==> src/rtl/truth_table_sweeper.sv <==
// Exhaustive truth-table sweeper: walks every N_IN-bit vector, captures two responses, reports equivalence.
// Optional macro TT_SWEEP_STOP_ON_MISMATCH_EN ends the sweep at the first mismatching vector.
module truth_table_sweeper #(
    parameter int unsigned N_IN   = 3,
    parameter int unsigned SETTLE = 1
) (
    input  logic                  clk,
    input  logic                  rst,
    input  logic                  start,
    input  logic                  resp_a,
    input  logic                  resp_b,
    output logic [N_IN-1:0]       stim,
    output logic                  busy,
    output logic                  done,
    output logic [(1<<N_IN)-1:0]  table_a,
    output logic [(1<<N_IN)-1:0]  table_b,
    output logic                  match,
    output logic [N_IN:0]         mm_cnt,
    output logic [N_IN-1:0]       first_mm
);

    localparam int unsigned NUM_VEC = 1 << N_IN;
    localparam int unsigned CNT_W   = N_IN + 1;
    localparam int unsigned SET_W   = 4;
    localparam logic [N_IN-1:0]  LAST_VEC   = N_IN'(NUM_VEC - 1);
    localparam logic [SET_W-1:0] SETTLE_END = SET_W'(SETTLE);

    typedef enum logic [1:0] {
        IDLE  = 2'd0,
        SWEEP = 2'd1,
        DONE  = 2'd2
    } stateT;

    stateT              state;
    stateT              stateNext;
    logic [SET_W-1:0]   settleCnt;
    logic [SET_W-1:0]   settleCntNext;

    logic [N_IN-1:0]    stimNext;
    logic               busyNext;
    logic               doneNext;
    logic [NUM_VEC-1:0] tableANext;
    logic [NUM_VEC-1:0] tableBNext;
    logic               matchNext;
    logic [CNT_W-1:0]   mmCntNext;
    logic [N_IN-1:0]    firstMmNext;

    logic               sampleNow;
    logic               mismatch;
    logic               lastVec;
    logic               stopNow;

    assign sampleNow = (state == SWEEP) && (settleCnt == SETTLE_END);
    assign mismatch  = resp_a ^ resp_b;
    assign lastVec   = (stim == LAST_VEC);

    // Sweep ends on the last vector, or optionally on the first mismatching sample.
    always_comb begin
        stopNow = lastVec;
`ifdef TT_SWEEP_STOP_ON_MISMATCH_EN
        stopNow = lastVec | mismatch;
`endif
    end

    // Next-state and next-output logic; every register holds unless a branch overrides it.
    always_comb begin
        stateNext     = state;
        settleCntNext = settleCnt;
        stimNext      = stim;
        busyNext      = busy;
        doneNext      = 1'b0;
        tableANext    = table_a;
        tableBNext    = table_b;
        matchNext     = match;
        mmCntNext     = mm_cnt;
        firstMmNext   = first_mm;

        case (state)
            IDLE: begin
                if (start) begin
                    stateNext     = SWEEP;
                    settleCntNext = '0;
                    stimNext      = '0;
                    busyNext      = 1'b1;
                    tableANext    = '0;
                    tableBNext    = '0;
                    matchNext     = 1'b0;
                    mmCntNext     = '0;
                    firstMmNext   = '0;
                end
            end

            SWEEP: begin
                if (sampleNow) begin
                    tableANext[stim] = resp_a;
                    tableBNext[stim] = resp_b;
                    if (mismatch) begin
                        mmCntNext = mm_cnt + CNT_W'(1);
                        if (mm_cnt == '0) begin
                            firstMmNext = stim;
                        end
                    end
                    if (stopNow) begin
                        stateNext = DONE;
                        busyNext  = 1'b0;
                        doneNext  = 1'b1;
                        matchNext = (mmCntNext == '0);
                    end else begin
                        stimNext      = stim + N_IN'(1);
                        settleCntNext = '0;
                    end
                end else begin
                    settleCntNext = settleCnt + SET_W'(1);
                end
            end

            DONE: begin
                stateNext = IDLE;
            end

            default: begin
                stateNext = IDLE;
            end
        endcase
    end

    // State and output registers with synchronous reset.
    always_ff @(posedge clk) begin
        if (rst) begin
            state     <= IDLE;
            settleCnt <= '0;
            stim      <= '0;
            busy      <= 1'b0;
            done      <= 1'b0;
            table_a   <= '0;
            table_b   <= '0;
            match     <= 1'b0;
            mm_cnt    <= '0;
            first_mm  <= '0;
        end else begin
            state     <= stateNext;
            settleCnt <= settleCntNext;
            stim      <= stimNext;
            busy      <= busyNext;
            done      <= doneNext;
            table_a   <= tableANext;
            table_b   <= tableBNext;
            match     <= matchNext;
            mm_cnt    <= mmCntNext;
            first_mm  <= firstMmNext;
        end
    end

endmodule

==> config.mk <==
export PLATFORM = ihp-sg13g2
export DESIGN_NAME = truth_table_sweeper
export DESIGN_NICKNAME = d
export VERILOG_FILES = /design/src/rtl/truth_table_sweeper.sv
export SDC_FILE = /design/constraint.sdc
export NUM_CORES = 1
export LEC_CHECK = 0
export ABC_AREA = 1
export BUFFER_PORTS_ARGS = -buffer_cell sg13g2_buf_2
export CAP_MARGIN = 20
export CORE_MARGIN = 25
export CORE_UTILIZATION = 30
export CTS_CLUSTER_SIZE = 6
export DETAILED_ROUTE_END_ITERATION = 8
export REMOVE_ABC_BUFFERS = 1
export SYNTH_ARGS = -nofsm -noshare
export SYNTH_HDL_FRONTEND = slang
export SYNTH_SLANG_ARGS = --single-unit
==> constraint.sdc <==
create_clock -name clk -period 1.7 [get_ports clk]
set_clock_uncertainty 0.2 [all_clocks]
set_input_delay 0.17 -clock clk [delete_from_list [all_inputs] [get_ports clk]]
set_output_delay 0.17 -clock clk [all_outputs]
set_load 0.02 [all_outputs]
==> ihp-sg13g2_excerpts/config.mk <==
# From ihp-sg13g2/config.mk (excerpt)
# A value set with ?= is a default, which the design's own settings replace.
export DONT_USE_CELLS += \
sg13g2_lgcp_1 \
sg13g2_sighold \
sg13g2_slgcp_1 \
sg13g2_dfrbp_2
export IO_PLACER_V ?= Metal2
export IO_PLACER_H ?= Metal3
export CORE_MARGIN ?= 17.5
export PLACE_DENSITY ?= 0.65
export MIN_ROUTING_LAYER    ?= Metal2
export MAX_ROUTING_LAYER    ?= Metal5
==> ihp-sg13g2_excerpts/tech.lef <==
# From ihp-sg13g2/lef/sg13g2_tech.lef (excerpt)
LAYER Metal2
  TYPE ROUTING ;
  DIRECTION VERTICAL ;
  PITCH 0.48 ;
  WIDTH 0.20 ;
END Metal2
LAYER Metal3
  TYPE ROUTING ;
  DIRECTION HORIZONTAL ;
  PITCH 0.42 ;
  WIDTH 0.20 ;
END Metal3
LAYER Metal4
  TYPE ROUTING ;
  DIRECTION VERTICAL ;
  PITCH 0.48 ;
  WIDTH 0.20 ;
END Metal4
LAYER Metal5
  TYPE ROUTING ;
  DIRECTION HORIZONTAL ;
  PITCH 0.42 ;
  WIDTH 0.20 ;
END Metal5
# From ihp-sg13g2/lef/sg13g2_stdcell.lef (excerpt)
SITE CoreSite
  CLASS CORE ;
  SIZE 0.48 BY 3.78 ;
END CoreSite
==> ihp-sg13g2_excerpts/setRC.tcl <==
# From ihp-sg13g2/setRC.tcl (excerpt)
# kohm/um and pF/um, for estimates until the routed wires are extracted.
set_layer_rc -layer Metal2 -resistance 2.53519E-03 -capacitance 1.69121E-04
set_layer_rc -layer Metal3 -resistance 1.54329E-03 -capacitance 1.82832E-04
set_layer_rc -layer Metal4 -resistance 6.31424E-04 -capacitance 1.66454E-04
set_layer_rc -layer Metal5 -resistance 6.84051E-04 -capacitance 8.57431E-05
set_wire_rc -signal -resistance 2.07259E-03 -capacitance 1.73072E-04
set_wire_rc -clock -resistance 2.48603E-03 -capacitance 1.44812E-04
==> ihp-sg13g2_excerpts/cells.lib <==
/* Excerpt of the cell library that the flow read, with its values unchanged. It holds, for a
   selection of cell families, the type with the most total area after synthesis of run 1. Some
   cells of the worst setup path after layout of run 1 are included. Some of that path's arcs have
   their delay table, in full. The other tables are samples, cut to their first index points.
   Everything else is left out. */
/* ihp-sg13g2/lib/sg13g2_stdcell_typ_1p20V_25C.lib */
library (sg13g2_stdcell_typ_1p20V_25C) {
  delay_model : table_lookup;
  capacitive_load_unit (1,pf);
  leakage_power_unit : "1pW";
  time_unit : "1ns";
  voltage_unit : "1V";
  input_threshold_pct_fall : 50;
  input_threshold_pct_rise : 50;
  nom_temperature : 25;
  nom_voltage : 1.2;
  output_threshold_pct_fall : 50;
  output_threshold_pct_rise : 50;
  slew_lower_threshold_pct_fall : 20;
  slew_lower_threshold_pct_rise : 20;
  slew_upper_threshold_pct_fall : 80;
  slew_upper_threshold_pct_rise : 80;
  operating_conditions (sg13g2_stdcell_typ_1p20V_25C) {
    process : 1;
    temperature : 25;
    voltage : 1.2;
  }
  power_lut_template (POWER_7x7ds1) {
    variable_1 : input_transition_time;
    variable_2 : total_output_net_capacitance;
  }
  lu_table_template (TIMING_DELAY_7x7ds1) {
    variable_1 : input_net_transition;
    variable_2 : total_output_net_capacitance;
  }
  power_lut_template (passive_POWER_7x1ds1) {
    variable_1 : input_transition_time;
  }
  cell (sg13g2_a21oi_2) {
    area : 14.5152;
    cell_leakage_power : 228.946;
    pin (Y) {
      direction : "output";
      function : "!((A1*A2)+B1)";
      timing () {
        related_pin : "A2";
        timing_sense : negative_unate;
        timing_type : combinational;
        cell_rise (TIMING_DELAY_7x7ds1) {
          index_1 ("0.0186, 0.0966, 0.174, 0.3294, 0.6408, 1.263, 2.5074");
          index_2 ("0.001, 0.0468, 0.078, 0.1296, 0.216, 0.36, 0.6");
          values ( \
            "0.0509954, 0.185723, 0.276053, 0.425305, 0.674506, 1.09062, 1.78287", \
            "0.0785486, 0.218856, 0.309313, 0.458601, 0.708429, 1.12431, 1.81796", \
            "0.0945351, 0.246691, 0.338073, 0.487466, 0.737381, 1.15398, 1.84574", \
            "0.115043, 0.29586, 0.39299, 0.545452, 0.796008, 1.21197, 1.90491", \
            "0.139365, 0.374467, 0.487033, 0.653668, 0.913164, 1.33236, 2.02566", \
            "0.166534, 0.485578, 0.62723, 0.82579, 1.11708, 1.55978, 2.26214", \
            "0.203125, 0.633946, 0.824522, 1.08217, 1.43557, 1.9471, 2.70491" \
          );
        }
      }
    }
    pin (A1) {
      direction : "input";
      capacitance : 0.00581304;
    }
    pin (A2) {
      direction : "input";
      capacitance : 0.00608028;
    }
    pin (B1) {
      direction : "input";
      capacitance : 0.00564011;
    }
  }
  cell (sg13g2_dfrbpq_1) {
    area : 48.9888;
    cell_leakage_power : 510.516;
    pin (Q) {
      direction : "output";
      function : "IQ";
    }
    pin (CLK) {
      direction : "input";
      capacitance : 0.00276968;
      internal_power () {
        rise_power (passive_POWER_7x1ds1) {
          index_1 ("0.0186, 0.0966");
          values ( \
            "0.0110468, 0.0106605" \
          );
        }
      }
    }
    pin (D) {
      direction : "input";
      capacitance : 0.00141962;
    }
    pin (RESET_B) {
      direction : "input";
      capacitance : 0.00508666;
    }
    ff (IQ,IQN) {
      clear : "RESET_B'";
      clocked_on : "CLK";
      next_state : "D";
    }
  }
  cell (sg13g2_nand2_1) {
    area : 7.2576;
    cell_leakage_power : 81.2456;
    pin (Y) {
      direction : "output";
      function : "!(A*B)";
      timing () {
        related_pin : "A";
        timing_sense : negative_unate;
        timing_type : combinational;
        cell_fall (TIMING_DELAY_7x7ds1) {
          index_1 ("0.0186, 0.0966, 0.174, 0.3294, 0.6408, 1.263, 2.5074");
          index_2 ("0.001, 0.0234, 0.039, 0.0648, 0.108, 0.18, 0.3");
          values ( \
            "0.0301493, 0.124142, 0.187883, 0.29313, 0.469409, 0.762919, 1.25192", \
            "0.0529312, 0.165599, 0.230177, 0.335584, 0.511926, 0.805905, 1.2946", \
            "0.0657727, 0.201198, 0.27019, 0.377409, 0.55381, 0.84744, 1.33675", \
            "0.083334, 0.257155, 0.338092, 0.455491, 0.636576, 0.930417, 1.41947", \
            "0.108238, 0.339725, 0.442995, 0.58445, 0.789091, 1.09727, 1.58804", \
            "0.142924, 0.458353, 0.594399, 0.778627, 1.03151, 1.38982, 1.91688", \
            "0.191579, 0.617376, 0.80621, 1.05328, 1.38733, 1.84044, 2.47157" \
          );
        }
      }
      internal_power () {
        related_pin : "B";
        rise_power (POWER_7x7ds1) {
          index_1 ("0.0186, 0.0966");
          index_2 ("0.001, 0.0234");
          values ( \
            "0.00191815, 0.00206323", \
            "0.00176814, 0.00192937" \
          );
        }
      }
    }
    pin (A) {
      direction : "input";
      capacitance : 0.00288593;
    }
    pin (B) {
      direction : "input";
      capacitance : 0.00297812;
    }
  }
  cell (sg13g2_nor2_2) {
    area : 10.8864;
    cell_leakage_power : 165.861;
    pin (Y) {
      direction : "output";
      function : "!(A+B)";
    }
    pin (A) {
      direction : "input";
      capacitance : 0.00580332;
    }
    pin (B) {
      direction : "input";
      capacitance : 0.00560432;
    }
  }
  cell (sg13g2_nor3_1) {
    area : 9.072;
    pin (Y) {
      direction : "output";
      function : "!(A+B+C)";
      timing () {
        related_pin : "C";
        timing_sense : negative_unate;
        timing_type : combinational;
        cell_rise (TIMING_DELAY_7x7ds1) {
          index_1 ("0.0186, 0.0966, 0.174, 0.3294, 0.6408, 1.263, 2.5074");
          index_2 ("0.001, 0.0234, 0.039, 0.0648, 0.108, 0.18, 0.3");
          values ( \
            "0.05497, 0.255903, 0.392517, 0.618077, 0.995398, 1.62475, 2.67217", \
            "0.079928, 0.28532, 0.42247, 0.648649, 1.02742, 1.6559, 2.70405", \
            "0.0963977, 0.315647, 0.452484, 0.678887, 1.0568, 1.68655, 2.73439", \
            "0.11943, 0.375461, 0.516709, 0.74326, 1.12112, 1.75048, 2.79877", \
            "0.152682, 0.473243, 0.633798, 0.873176, 1.25466, 1.88333, 2.93113", \
            "0.200094, 0.611651, 0.809913, 1.09075, 1.50509, 2.14683, 3.19143", \
            "0.268871, 0.802406, 1.05985, 1.41127, 1.91209, 2.6306, 3.7215" \
          );
        }
      }
    }
    pin (A) {
      direction : "input";
      capacitance : 0.00301098;
    }
    pin (B) {
      direction : "input";
      capacitance : 0.00302226;
    }
    pin (C) {
      direction : "input";
      capacitance : 0.00289876;
    }
  }
}
# [After elaboration in Yosys (flattened, before gate mapping)]
# Index checks and enable logic that the tools add are counted.
[totals] reg_bits=35 input_bits=5 out_inout_bits=29 elab_cells=80
[op_classes] add_sub_neg=3 magnitude_cmp=2 n_eq_ne=10 n_mux=39 bitwise=3 reduce_logical=13
[op_table] operator="8-bit case mux with 2 select lines" n=2
[op_table] operator="4-bit two-way mux" n=7
[op_table] operator="8-bit two-way mux" n=3
[op_table] operator="3-bit two-way mux" n=6
[op_table] operator="8-bit bitwise mux" n=2
[op_table] operator="4-bit case mux with 2 select lines" n=2
[op_table] operator="3-bit case mux with 2 select lines" n=2
[op_table] operator="2-bit inequality test (second input constant)" n=5
[op_table] operator="3-bit AND reduction" n=3
[op_table] operator="4-bit by 1-bit adder with 4-bit output (second input constant)" n=2
[op_table] operator="4-bit zero test" n=2
[op_table] operator="1-bit two-way mux" n=8
[op_table] operator="4-bit AND reduction" n=2
[op_table] operator="2-bit two-way mux" n=3
[op_table] operator="5-bit AND reduction" n=1
[op_table] operator="4-bit by 1-bit == test with 1-bit output (second input constant)" n=1
[op_table] operator="3-bit by 4-bit < comparator with 1-bit output (second input constant)" n=1
[op_table] operator="1-bit case mux with 2 select lines" n=2
[op_table] operator="2-bit case mux with 2 select lines" n=1
[op_table] operator="3-bit by 1-bit adder with 3-bit output (second input constant)" n=1
[op_table] operator="1-bit demux with 3-bit select" n=1
[op_table] operator="3-bit == test (second input constant)" n=1
[op_table] operator="3-bit by 1-bit >= comparator with 1-bit output (second input constant)" n=1
[op_table] operator="3-bit inequality test (second input constant)" n=1
[op_table] operator="other kinds (8)" n=10

# [Logic depth before layout (Yosys ltp)]
# Gate-level depths: netlist of run 1.
[depth] depth_word=8 depth_mapped=11 depth_no_buf=11

# [Worst setup path after synthesis of run 1]
# OpenSTA, ideal clock, no wires.
[synth_timing] path_type="register to register" startpoint="reg stim[1]" endpoint="reg table_b[3]" setup_ns=0.131 arrival_time_ns=0.995 t_required_ns=1.369 path_slack_ns=0.374 stages_incl_launch_ff=11 path_buffers=0 synth_period_minus_slack_ns=1.326 path_cell_list="dfrbpq_1 > nand2_2 > inv_2 > nand2_1 > nand2_1 > nor2b_2 > nand2_2 > inv_4 > nor2_2 > nand2_1 > a21oi_2"
[synth_between] elab_chain_len=7 elab_cells_between_ends=8 classes_between="order compare (2); mux (5); reduce/logical (1)"
[synth_lines] item="start, declared" line="12" rtl="output logic [N_IN-1:0] stim,"
[synth_lines] item="start signal, assigned" line="143" rtl="stim <= stimNext;"
[synth_lines] item="3-bit by 4-bit < comparator with 1-bit output (implied by the code) or 3-bit by 1-bit >= comparator with 1-bit output (tied branches)" line="96" rtl="tableBNext[stim] = resp_b;"
[synth_lines] item="1-bit logical AND (implied by the code)" line="96"
[synth_lines] item="1-bit two-way mux (implied by the code)" line="96"
[synth_lines] item="1-bit demux with 3-bit select (*)" line="96"
[synth_lines] item="8-bit bitwise mux (*)" line="96"
[synth_lines] item="8-bit two-way mux (*)" line="94" rtl="if (sampleNow) begin"
[synth_lines] item="8-bit case mux with 2 select lines (*)" line="78" rtl="case (state)"
[synth_lines] item="end signal, assigned" line="147" rtl="table_b <= tableBNext;"
[synth_lines] item="end, declared" line="16" rtl="output logic [(1<<N_IN)-1:0] table_b,"
# Mark *: on every way between the ends. The rest lies on a longest branch, timed or not. The select of a mux whose other input is x is not followed.
# A chain may end at the register's enable or synchronous reset.

# [Worst setup path in the final report of run 1]
[layout_timing] startpoint="reg settleCnt[0]" endpoint="reg table_b[3]"
[layout_between] elab_chain_len=4
[layout_lines] item="start, declared" line="36" rtl="logic [SET_W-1:0] settleCnt;"
[layout_lines] item="start signal, assigned" line="142" rtl="settleCnt <= settleCntNext;"
[layout_lines] item="4-bit by 1-bit == test with 1-bit output" line="53" rtl="assign sampleNow = (state == SWEEP) && (settleCnt == SETTLE_END);"
[layout_lines] item="1-bit logical AND" line="53"
[layout_lines] item="2-bit inequality test (no source line)"
[layout_lines] item="3-bit AND reduction (no source line)"
# Every way passes these cells.

# [Use of the excerpt's cells after synthesis of run 1]
[synth_cell_usage] cell="dfrbpq_1" n=35 total_area_um2=1714.6
[synth_cell_usage] cell="nand2_1" n=66 total_area_um2=479.0
[synth_cell_usage] cell="a21oi_2" n=14 total_area_um2=203.2
[synth_cell_usage] cell="nor2_2" n=13 total_area_um2=141.5
[synth_cell_usage] cell="nor3_1" n=6 total_area_um2=54.4
[synth_cell_usage] cell="other types (18)" n=93 total_area_um2=803.8
[synth_cell_usage] cell="total" n=227 total_area_um2=3396.6

# [Cell delays on the worst setup path of the routed design of run 1]
# With extracted wires. A load is pins plus wire; the timer also models wire resistance, so a delay can differ from the table's value at that load.
[layout_launch] path_type="register to register" launch_clock_arrival_ns=0.2224
[layout_arcs] cell="dfrbpq_1" arc="CLK to Q" edges="rise to rise" wire_delay_in_ns=0.0000 input_slew_ns=0.0374 fanout=5 load_pF=0.0291 cell_delay_ns=0.2465
[layout_arcs] cell="inv_4" arc="A to Y" edges="rise to fall" wire_delay_in_ns=0.0002 input_slew_ns=0.1236 fanout=1 load_pF=0.0060 cell_delay_ns=0.0399
[layout_arcs] cell="nor2_2" arc="B to Y" edges="fall to rise" wire_delay_in_ns=0.0000 input_slew_ns=0.0272 fanout=1 load_pF=0.0066 cell_delay_ns=0.0507
[layout_arcs] cell="nand2_2" arc="A to Y" edges="rise to fall" wire_delay_in_ns=0.0001 input_slew_ns=0.0479 fanout=4 load_pF=0.0256 cell_delay_ns=0.0936
[layout_arcs] cell="nand2_2" arc="A to Y" edges="fall to rise" wire_delay_in_ns=0.0001 input_slew_ns=0.0888 fanout=3 load_pF=0.0194 cell_delay_ns=0.0724
[layout_arcs] cell="nand2_2" arc="A to Y" edges="rise to fall" wire_delay_in_ns=0.0002 input_slew_ns=0.0594 fanout=7 load_pF=0.0406 cell_delay_ns=0.1346
[layout_arcs] cell="buf_1" arc="A to X" edges="fall to fall" wire_delay_in_ns=0.0005 input_slew_ns=0.1344 fanout=8 load_pF=0.0298 cell_delay_ns=0.1665
[layout_arcs] cell="nor3_1" arc="C to Y" edges="fall to rise" wire_delay_in_ns=0.0004 input_slew_ns=0.0988 fanout=3 load_pF=0.0191 cell_delay_ns=0.2462
[layout_arcs] cell="nand2_1" arc="A to Y" edges="rise to fall" wire_delay_in_ns=0.0003 input_slew_ns=0.2689 fanout=1 load_pF=0.0071 cell_delay_ns=0.1196
[layout_arcs] cell="a21oi_2" arc="A2 to Y" edges="fall to rise" wire_delay_in_ns=0.0001 input_slew_ns=0.0898 fanout=1 load_pF=0.0023 cell_delay_ns=0.0800
[layout_path_end] arrival_time_ns=1.4742 t_required_ns=1.6019 path_slack_ns=0.1277

==> flow_metrics.tcl, run 1 <==
set metrics [dict create \
    cp-end-kind "register" \
    nFillCells 728 \
    synth_most_common_cell "nand2_1" \
    core.rowCount 27 \
    yosys-top-cells-area "dfrbpq_1 50%, nand2_1 14%, a21oi_2 6.0%, a21oi_1 4.8%, nor2_2 4.2%" \
    pwr-share-seq 0.575 \
    p_sw_uw 595 \
    vdd_drop_max_mv 4.29 \
    drive_gt1_frac 0.260 \
    via_count 1564 \
    hold_ws_ps 94.1 \
    criticalPathCategory "reg2reg" \
    tap_cells 0 \
    die_w_microns 156 \
    insertedDiodeCount 0 \
    die_h_microns 156 \
    worst_slew_pin_slew_ps 269 \
    grtUsageTotal 0.0383 \
    worstHoldPathType "in2reg" \
    combPwrFrac 0.236 \
    period_needed_ps 1570 \
    core-area_sq_um 10800 \
    layout.nets 313 \
    start_kind "register" \
    start_util 0.315 \
    grt_overflow 0 \
    ant_nets 0 \
    antenna_found_initial 0 \
    synth_cells 227 \
    synth_seq_cells 35 \
    synth_cell_type_count 23 \
    regArea_sq_um 1710 \
    cts_tree "built" \
    numPortBuffers 33 \
    setup_violations 0 \
    drt_pre_antenna_iters 4 \
    status "finished clean" \
    io-pin-count 34 \
    yosys-top-cells-count "66 x nand2_1, 35 x dfrbpq_1, 18 x a21oi_1, 15 x inv_1" \
    drc 0 \
    synth-main-ff-cell "dfrbpq_1" \
    syn_area_per_cell_sq_um 15.0 \
    multi_input_area_sq_um 1500 \
    power.internal_uw 1560 \
    power.density_nw_per_um2 525 \
    cts_resized 0 \
    netlist_area_sq_um 3400 \
    finalSetupTns_ps 0 \
    slew_viol_final 0 \
    drv_fanout 0 \
    postLayoutCoreUtil 0.382 \
    pwr-share-clk 0.189 \
    rsz0062_at_grt "false" \
    cts_buffers 9 \
    htreeDepth 3 \
    timing.final.hold_violations 0 \
    ys_warn_count 1 \
    worstPathMaxFanout 8 \
    fin_crit_sh 0.925 \
    clock_latency_ps 230 \
    die-area_sq_um 24500 \
    finalWeightedCongestion 0.486 \
    timing.fmax_mhz 636 \
    synth_top_area_frac 0.505 \
    drt_iter0_markers 95 \
    clock_sinks 35 \
    p_leak_uw 0.425 \
    area_growth_pct 21.2 \
    cp.arrival_ps 1470 \
    wire_per_inst_microns 20.7 \
    via_per_inst 5.03 \
    root_buffer "buf_4" \
    required_ps 1600 \
    max-clock-path-buffers 2 \
    grt_pass1_vias 1653 \
    drv_cap 0 \
    grt_pass1_wl_microns 10100 \
    ys_seq_area_frac 0.505 \
    swShare 0.276 \
    dp_hpwl_microns 5040 \
    wl_microns 6430 \
    cts.clk_slew.worst_paths_ps 50 \
    yosys.area.top_type "dfrbpq_1" \
    slew_headroom 0.893 \
    grt_max_degree 9 \
]
[critical path: stages (launching register included)]
cell	delay, ps
dfrbpq_1	250
inv_4	40
nor2_2	50
nand2_2	90
nand2_2	70
nand2_2	130
buf_1	170
nor3_1	250
nand2_1	120
a21oi_2	80
[power groups by stage]
| stage | registers [uW] | clock network, uW | logic, uW |
|---|---|---|---|
| floorplan | 1270 | 0 | 347 |
| global placement | 1260 | 0 | 517 |
| detailed placement | 1260 | 0 | 515 |
| CTS | 1240 | 423 | 520 |
| global route | 1250 | 455 | 580 |
| finish | 1240 | 408 | 511 |
[state kept, by name, indices dropped and copies added (netlist names)]
signal,flops
table_a,8
table_b,8
mm_cnt,4
settleCnt,4
first_mm,3
stim,3
state,2
busy,1
done,1
match,1
[layout make-up]
class,instances,area share
repair buffers,41,0.0891
inverters,20,0.0304
clock buffers,9,0.0317
tie cells,35,0.0617
flip-flops and latches,35,0.417
clock inverters,5,0.00661
multi-input cells,166,0.364
[layout by cell type (no fill, tap or decap)]
cell type,Yosys,final
nand2_2,5,5
tiehi,1,35
nor4_1,2,2
nor2_2,13,13
buf_2,0,33
inv_4,2,2
nor2b_2,1,1
xnor2_1,2,2
buf_4,0,9
nand4_1,2,2
dlygate4sd3_1,0,1
nand2b_2,1,1
inv_1,15,20
dfrbpq_1,35,35
a21oi_1,18,18
inv_2,3,3
o21ai_1,6,6
buf_1,4,7
nand2_1,66,66
nand3_1,12,12
nand2b_1,1,1
nor2b_1,3,3
nor3_1,6,6
nor2_1,14,14
a21oi_2,14,14
[metal layers]
metal   wire, microns  global-route usage  share of wire
Metal2           3470              0.0931           0.54
Metal5              0                   0              0
Metal3           2920              0.0635           0.46
Metal4             29                   0         0.0045
[cells by family after synthesis]
| kind of cell | Yosys count | synth area share |
|---|---|---|
| and+or+nand+nor | 126 | 0.308 |
| buffers and inverters | 25 | 0.0524 |
| xor gates and xnor gates | 2 | 0.00855 |
| AOI/OAI and AO/OA | 38 | 0.124 |
| DFF | 35 | 0.505 |
| other | 1 | 0.00214 |
[metrics by stage]
stage	std cells	cell area [sq um]	setup slack [ps]	power [uW]
2_1_floorplan	256	3590	380	1620
3_3_place_gp	296	3940	118	1770
3_5_place_dp	296	3940	155	1770
4_1_cts	311	4120	145	2190
5_1_grt	311	4120	12.1	2280
6_report	311	4120	128	2160
[final timing paths]
check	from	endpoint	slack, ps	cells past startpoint
setup / recovery	settleCnt[0]	table_b[3]	130	9
setup reg to reg	settleCnt[0]	table_b[3]	130	9
hold reg to reg	busy	busy	100	2
hold / removal	resp_b	table_b[7]	90	5
[repair_timing]
action / in CTS / in global routing
hold buffers: 1 / 0
setup buffers: 0 / 0
endpoints found under the hold margin: 4 / 0
Note: power is estimated with default switching activity, not from simulation.
==> run 2: changes to the inputs <==
--- a/config.mk
+++ b/config.mk
@@ -6,12 +6,13 @@
 export NUM_CORES = 1
 export LEC_CHECK = 0
 export ABC_AREA = 1
-export BUFFER_PORTS_ARGS = -buffer_cell sg13g2_buf_2
+export BUFFER_PORTS_ARGS = -buffer_cell sg13g2_buf_1
 export CAP_MARGIN = 20
 export CORE_MARGIN = 25
 export CORE_UTILIZATION = 30
 export CTS_CLUSTER_SIZE = 6
 export DETAILED_ROUTE_END_ITERATION = 8
+export PLACE_DENSITY = 0.46
 export REMOVE_ABC_BUFFERS = 1
 export SYNTH_ARGS = -nofsm -noshare
 export SYNTH_HDL_FRONTEND = slang
==> run 2 against run 1 <==
  * Sequential cell count unchanged
  * Sequential power about the same
  * Sequential share of layout area increased by 0.58 points
  * Core utilization decreased by 0.52 points
  * Critical path depth unchanged
  * Clock-buffer cell count unchanged
  * Critical endpoint is now table_a[3]
  * Register-to-register slack improved by 80 ps
  * Cell count unchanged
  * Via count unchanged
  * Clock power about the same
==> flow_metrics.tcl, run 2 (synthesis results as in run 1) <==
set metrics [dict create \
    timing.final.hold_violations 0 \
    cp_common_cell "nand2_2" \
    tap_cells 0 \
    period_needed_ps 1500 \
    start_kind "register" \
    finalSetupTns_ps 0 \
    ant_nets 0 \
    core.rowCount 27 \
    area_growth_pct 19.5 \
    antenna_found_initial 0 \
    grt_max_degree 9 \
    slew_headroom 0.900 \
    status "finished clean" \
    die-area_sq_um 24500 \
    drt_pre_antenna_iters 4 \
    layout_common_cells "66 x nand2_1, 38 x buf_1, 35 x dfrbpq_1, 35 x tiehi, 20 x inv_1" \
    die_w_microns 156 \
    crit_slowest_cell "dfrbpq_1" \
    critical_path.top_delay_family "simple AND/OR/NAND/NOR gates" \
    final_common_cell "nand2_1" \
    root_buffer "buf_4" \
    slew_viol_final 0 \
    cts_tree "built" \
    p_leak_uw 0.424 \
    dp_hpwl_microns 5180 \
    path_buf_inv 2 \
    vdd_drop_max_mv 5.91 \
    clock_latency_ps 230 \
    via_count 1564 \
    cp.arrival_ps 1400 \
    setup_violations 0 \
    io-pin-count 34 \
    core-area_sq_um 10800 \
    worst_slew_pin_slew_ps 250 \
    wl_microns 6560 \
    htreeDepth 3 \
    rsz0062_at_grt "false" \
    crit_chain "inv_4, nor2_2, nand2_2, nand2_2, nand2_2, buf_1, nor3_1, nand2_1, a21oi_2" \
    drv_fanout 0 \
    biggestRegsByFlops "table_a x8, table_b x8" \
    cts_buffers 9 \
    cp-end-kind "register" \
    clock_sinks 35 \
    timing.fmax_mhz 668 \
    worstHoldPathType "reg2reg" \
    wl_metal3_microns 3170 \
    cts_resized 0 \
    start_util 0.315 \
    die_h_microns 156 \
    metal4_length_microns 71 \
    criticalPathCategory "reg2reg" \
    drc 0 \
    max-clock-path-buffers 2 \
    insertedDiodeCount 0 \
    grt_pass1_vias 1666 \
    grt_pass1_wl_microns 10400 \
    wire_per_inst_microns 21.1 \
    drive_gt1_frac 0.161 \
    hold_ws_ps 99.2 \
    power.density_nw_per_um2 530 \
    drt_iter0_markers 59 \
    finalWeightedCongestion 0.489 \
    fin_crit_sh 0.881 \
    worstPathMaxFanout 8 \
    grt_overflow 0 \
    cts.clk_slew.worst_paths_ps 40 \
    grtUsageTotal 0.0397 \
    required_ps 1610 \
    via_per_inst 5.03 \
    slowest_delay_ps 240 \
    layout.nets 313 \
    numPortBuffers 33 \
    metal2Wirelength_microns 3320 \
    drv_cap 0 \
]
## run 2: cell count changes in the layout (fill, tap and decap cells not counted)
cell	delta
buf_1	+31
buf_2	-31
## run 2: worst reg2reg max path, stage by stage (launching register included)
cell and delay, ps:
dfrbpq_1 240, inv_4 40, nor2_2 50, nand2_2 80, nand2_2 60, nand2_2 130, buf_1 170, nor3_1 210
nand2_1 110, a21oi_2 80
## run 2: final timing paths
check | from | to | slack, ps | depth (start not counted)
setup / recovery | settleCnt[0] | table_a[3] | 200 | 9
hold / removal | first_mm[1] | first_mm[1] | 100 | 2
setup reg to reg | settleCnt[0] | table_a[3] | 200 | 9
hold reg to reg | first_mm[1] | first_mm[1] | 100 | 2
## run 2: timing repair
action	4_1_cts	5_1_grt
hold buffers	1	0
endpoints found under the hold margin	3	0
setup buffers	0	0
## run 2: cell type report
type / instances / area (sq um)
clock buffers: 9 / 131
clock inverters: 5 / 27.2
fillers: 738 / 6720
inverters: 20 / 125
multi-input cells: 166 / 1500
flip-flops and latches: 35 / 1710
tie cells: 35 / 254
repair buffers: 41 / 310
## run 2: metrics by stage
| stage | cells | worst slack (ps) | area [sq um] | total power, uW | util |
|---|---|---|---|---|---|
| after floorplan | 256 | 380 | 3590 | 1620 | - |
| after global placement | 296 | 264 | 3880 | 1770 | 0.360 |
| after detailed placement | 296 | 209 | 3880 | 1770 | 0.360 |
| after CTS | 311 | 191 | 4060 | 2180 | 0.377 |
| after global routing | 311 | 60.0 | 4060 | 2300 | 0.377 |
| final | 311 | 203 | 4060 | 2150 | 0.377 |
## run 2: metal layers
| metal | GRT usage | share of wire | vias to the layer above |
|---|---|---|---|
| Metal3 | 0.0680 | 0.48 | 14 |
| Metal4 | 0 | 0.011 | 0 |
| Metal1 | - | - | 891 |
| Metal5 | 0 | 0 | - |
| Metal2 | 0.0933 | 0.51 | 659 |
## run 2: report_power, final
part / internal, uW / switching (uW)
clock: 203 / 205
combinational: 146 / 357
sequential: 1200 / 36.2
==> run 3: changes to the inputs <==
--- a/config.mk
+++ b/config.mk
@@ -7,7 +7,6 @@
 export LEC_CHECK = 0
 export ABC_AREA = 1
 export BUFFER_PORTS_ARGS = -buffer_cell sg13g2_buf_1
-export CAP_MARGIN = 20
 export CORE_MARGIN = 25
 export CORE_UTILIZATION = 30
 export CTS_CLUSTER_SIZE = 6
==> constraint.sdc (replaced) <==
create_clock -name clk -period 1.7 [get_ports clk]
set_clock_uncertainty 0.2 [all_clocks]
set_input_delay 0.34 -clock clk [delete_from_list [all_inputs] [get_ports clk]]
set_output_delay 0.34 -clock clk [all_outputs]
set_load 0.02 [all_outputs]
==> run 3 against run 2 <==
  * Setup slack improved by 40 ps
  * Sequential share of layout area is essentially flat
  * Critical endpoint unchanged
  * Global-route usage rose by 0.19 points
  * Largest power group unchanged
  * Sequential power about the same
==> flow_metrics.tcl, run 3 (synthesis results as in run 1) <==
set metrics [dict create \
    status "finished clean" \
    worstHoldPathType "reg2reg" \
    start_kind "register" \
    wl_metal3_microns 3180 \
    timing.final.hold_violations 0 \
    die_h_microns 156 \
    setup_violations 0 \
    final_common_cell "nand2_1" \
    area_growth_pct 19.4 \
    p_leak_uw 0.421 \
    fin_crit_sh 0.857 \
    start_util 0.315 \
    slowest_delay_ps 270 \
    drive_gt1_frac 0.157 \
    criticalPathCategory "reg2reg" \
    die_w_microns 156 \
    grtUsageTotal 0.0416 \
    clock_sinks 35 \
    layout_setup_ws_ps 242 \
    cp-end-kind "register" \
    worstPathMaxFanout 8 \
    post-place-ws_ps 216 \
    cts.clk_slew.worst_paths_ps 40 \
    finalSetupTns_ps 0 \
    ant_nets 0 \
    vdd_drop_max_mv 3.05 \
    layout.nets 314 \
    cp_common_cell "nand2_1" \
    nFillCells 739 \
    drt_pre_antenna_iters 4 \
    metal4_length_microns 23 \
    max-clock-path-buffers 2 \
    io-pin-count 34 \
    cts_resized 0 \
    required_ps 1600 \
    rsz0062_at_grt "false" \
    timing.fmax_mhz 686 \
    core-area_sq_um 10800 \
    tap_cells 0 \
    wl_microns 6550 \
    grt_pass1_wl_microns 10900 \
    cts_buffers 9 \
    finalWeightedCongestion 0.493 \
    grt_overflow 0 \
    numPortBuffers 33 \
    drt_iter0_markers 71 \
    postLayoutCoreUtil 0.376 \
    drc 0 \
    insertedDiodeCount 0 \
    clock_latency_ps 230 \
    regArea_sq_um 1710 \
    drv_fanout 0 \
    worst_slew_pin_slew_ps 266 \
    slew_viol_final 0 \
    power.density_nw_per_um2 535 \
    root_buffer "buf_4" \
    crit_chain "nand2_2, inv_2, nand2_1, nand2_1, nor2b_2, nand2_2, inv_4, nor2_2, nand2_1, a21oi_2" \
    drv_cap 0 \
    htreeDepth 3 \
    core.rowCount 27 \
    grt_max_degree 9 \
    layout_common_cells "66 x nand2_1, 41 x buf_1, 35 x dfrbpq_1, 35 x tiehi, 20 x inv_1" \
    via_per_inst 5.03 \
    slew_headroom 0.894 \
    biggestRegsByFlops "table_a x8, table_b x8" \
    multi_input_area_sq_um 1500 \
    period_needed_ps 1460 \
    crit_slowest_cell "dfrbpq_1" \
    wire_per_inst_microns 21.0 \
    via_count 1570 \
    cts_tree "built" \
    cp.arrival_ps 1360 \
    postCtsHoldBufs 0 \
    die-area_sq_um 24500 \
    dp_hpwl_microns 5120 \
    antenna_found_initial 0 \
    grt_pass1_vias 1691 \
    postCtsSetupBuffers 0 \
    metal2Wirelength_microns 3350 \
]
## run 3: cell types whose count changed in the layout (fill, tap and decap cells not counted)
| cell | before | now |
|---|---|---|
| buf_2 | 2 | 1 |
| dlygate4sd3_1 | 1 | 0 |
| buf_1 | 38 | 41 |
## run 3: worst max-delay path, delay by kind of cell, from the launching register on
kind | cells | cell delay [ps]
flip-flops | 1 | 270
buffers and inverters | 2 | 140
AND/OR/NAND/NOR | 7 | 660
AO/OA/AOI/OAI | 1 | 50
## run 3: area by class of cell
cell class                 instances  share of cell area
multi-input combinational        166               0.369
timing repair buffer              42              0.0756
inverter                          20              0.0309
sequential                        35               0.423
tie                               35              0.0626
clock inverter                     5             0.00671
clock buffer                       9              0.0322
## run 3: layer usage
metal / share of wire / vias up / GRT usage
Metal3: 0.48 / 8 / 0.0694
Metal1: - / 892 / -
Metal2: 0.51 / 670 / 0.100
Metal4: 0.0035 / 0 / 0
Metal5: 0 / - / 0
## run 3: power by group
group          switching [uW]  internal [uW]  total [uW]
combinational             370            153         523
sequential               30.2           1200        1230
clock                     210            203         413
## run 3: through the flow
stage                     cell area [sq um]  hold slack [ps]  instances  total power (uW)
after detailed placement               3900             91.0        298              1780
after global placement                 3900             95.3        298              1790
after global routing                   4060              118        312              2320
after CTS                              4060              104        312              2200
after floorplan                        3590             97.2        256              1620
final                                  4060             99.4        312              2170
## run 3: final timing paths
path,slack (ps),endpoint,from,cells after the start
max,240,table_a[3],stim[1],10
min,100,busy,busy,2
max reg2reg,240,table_a[3],stim[1],10
min reg2reg,100,busy,busy,2
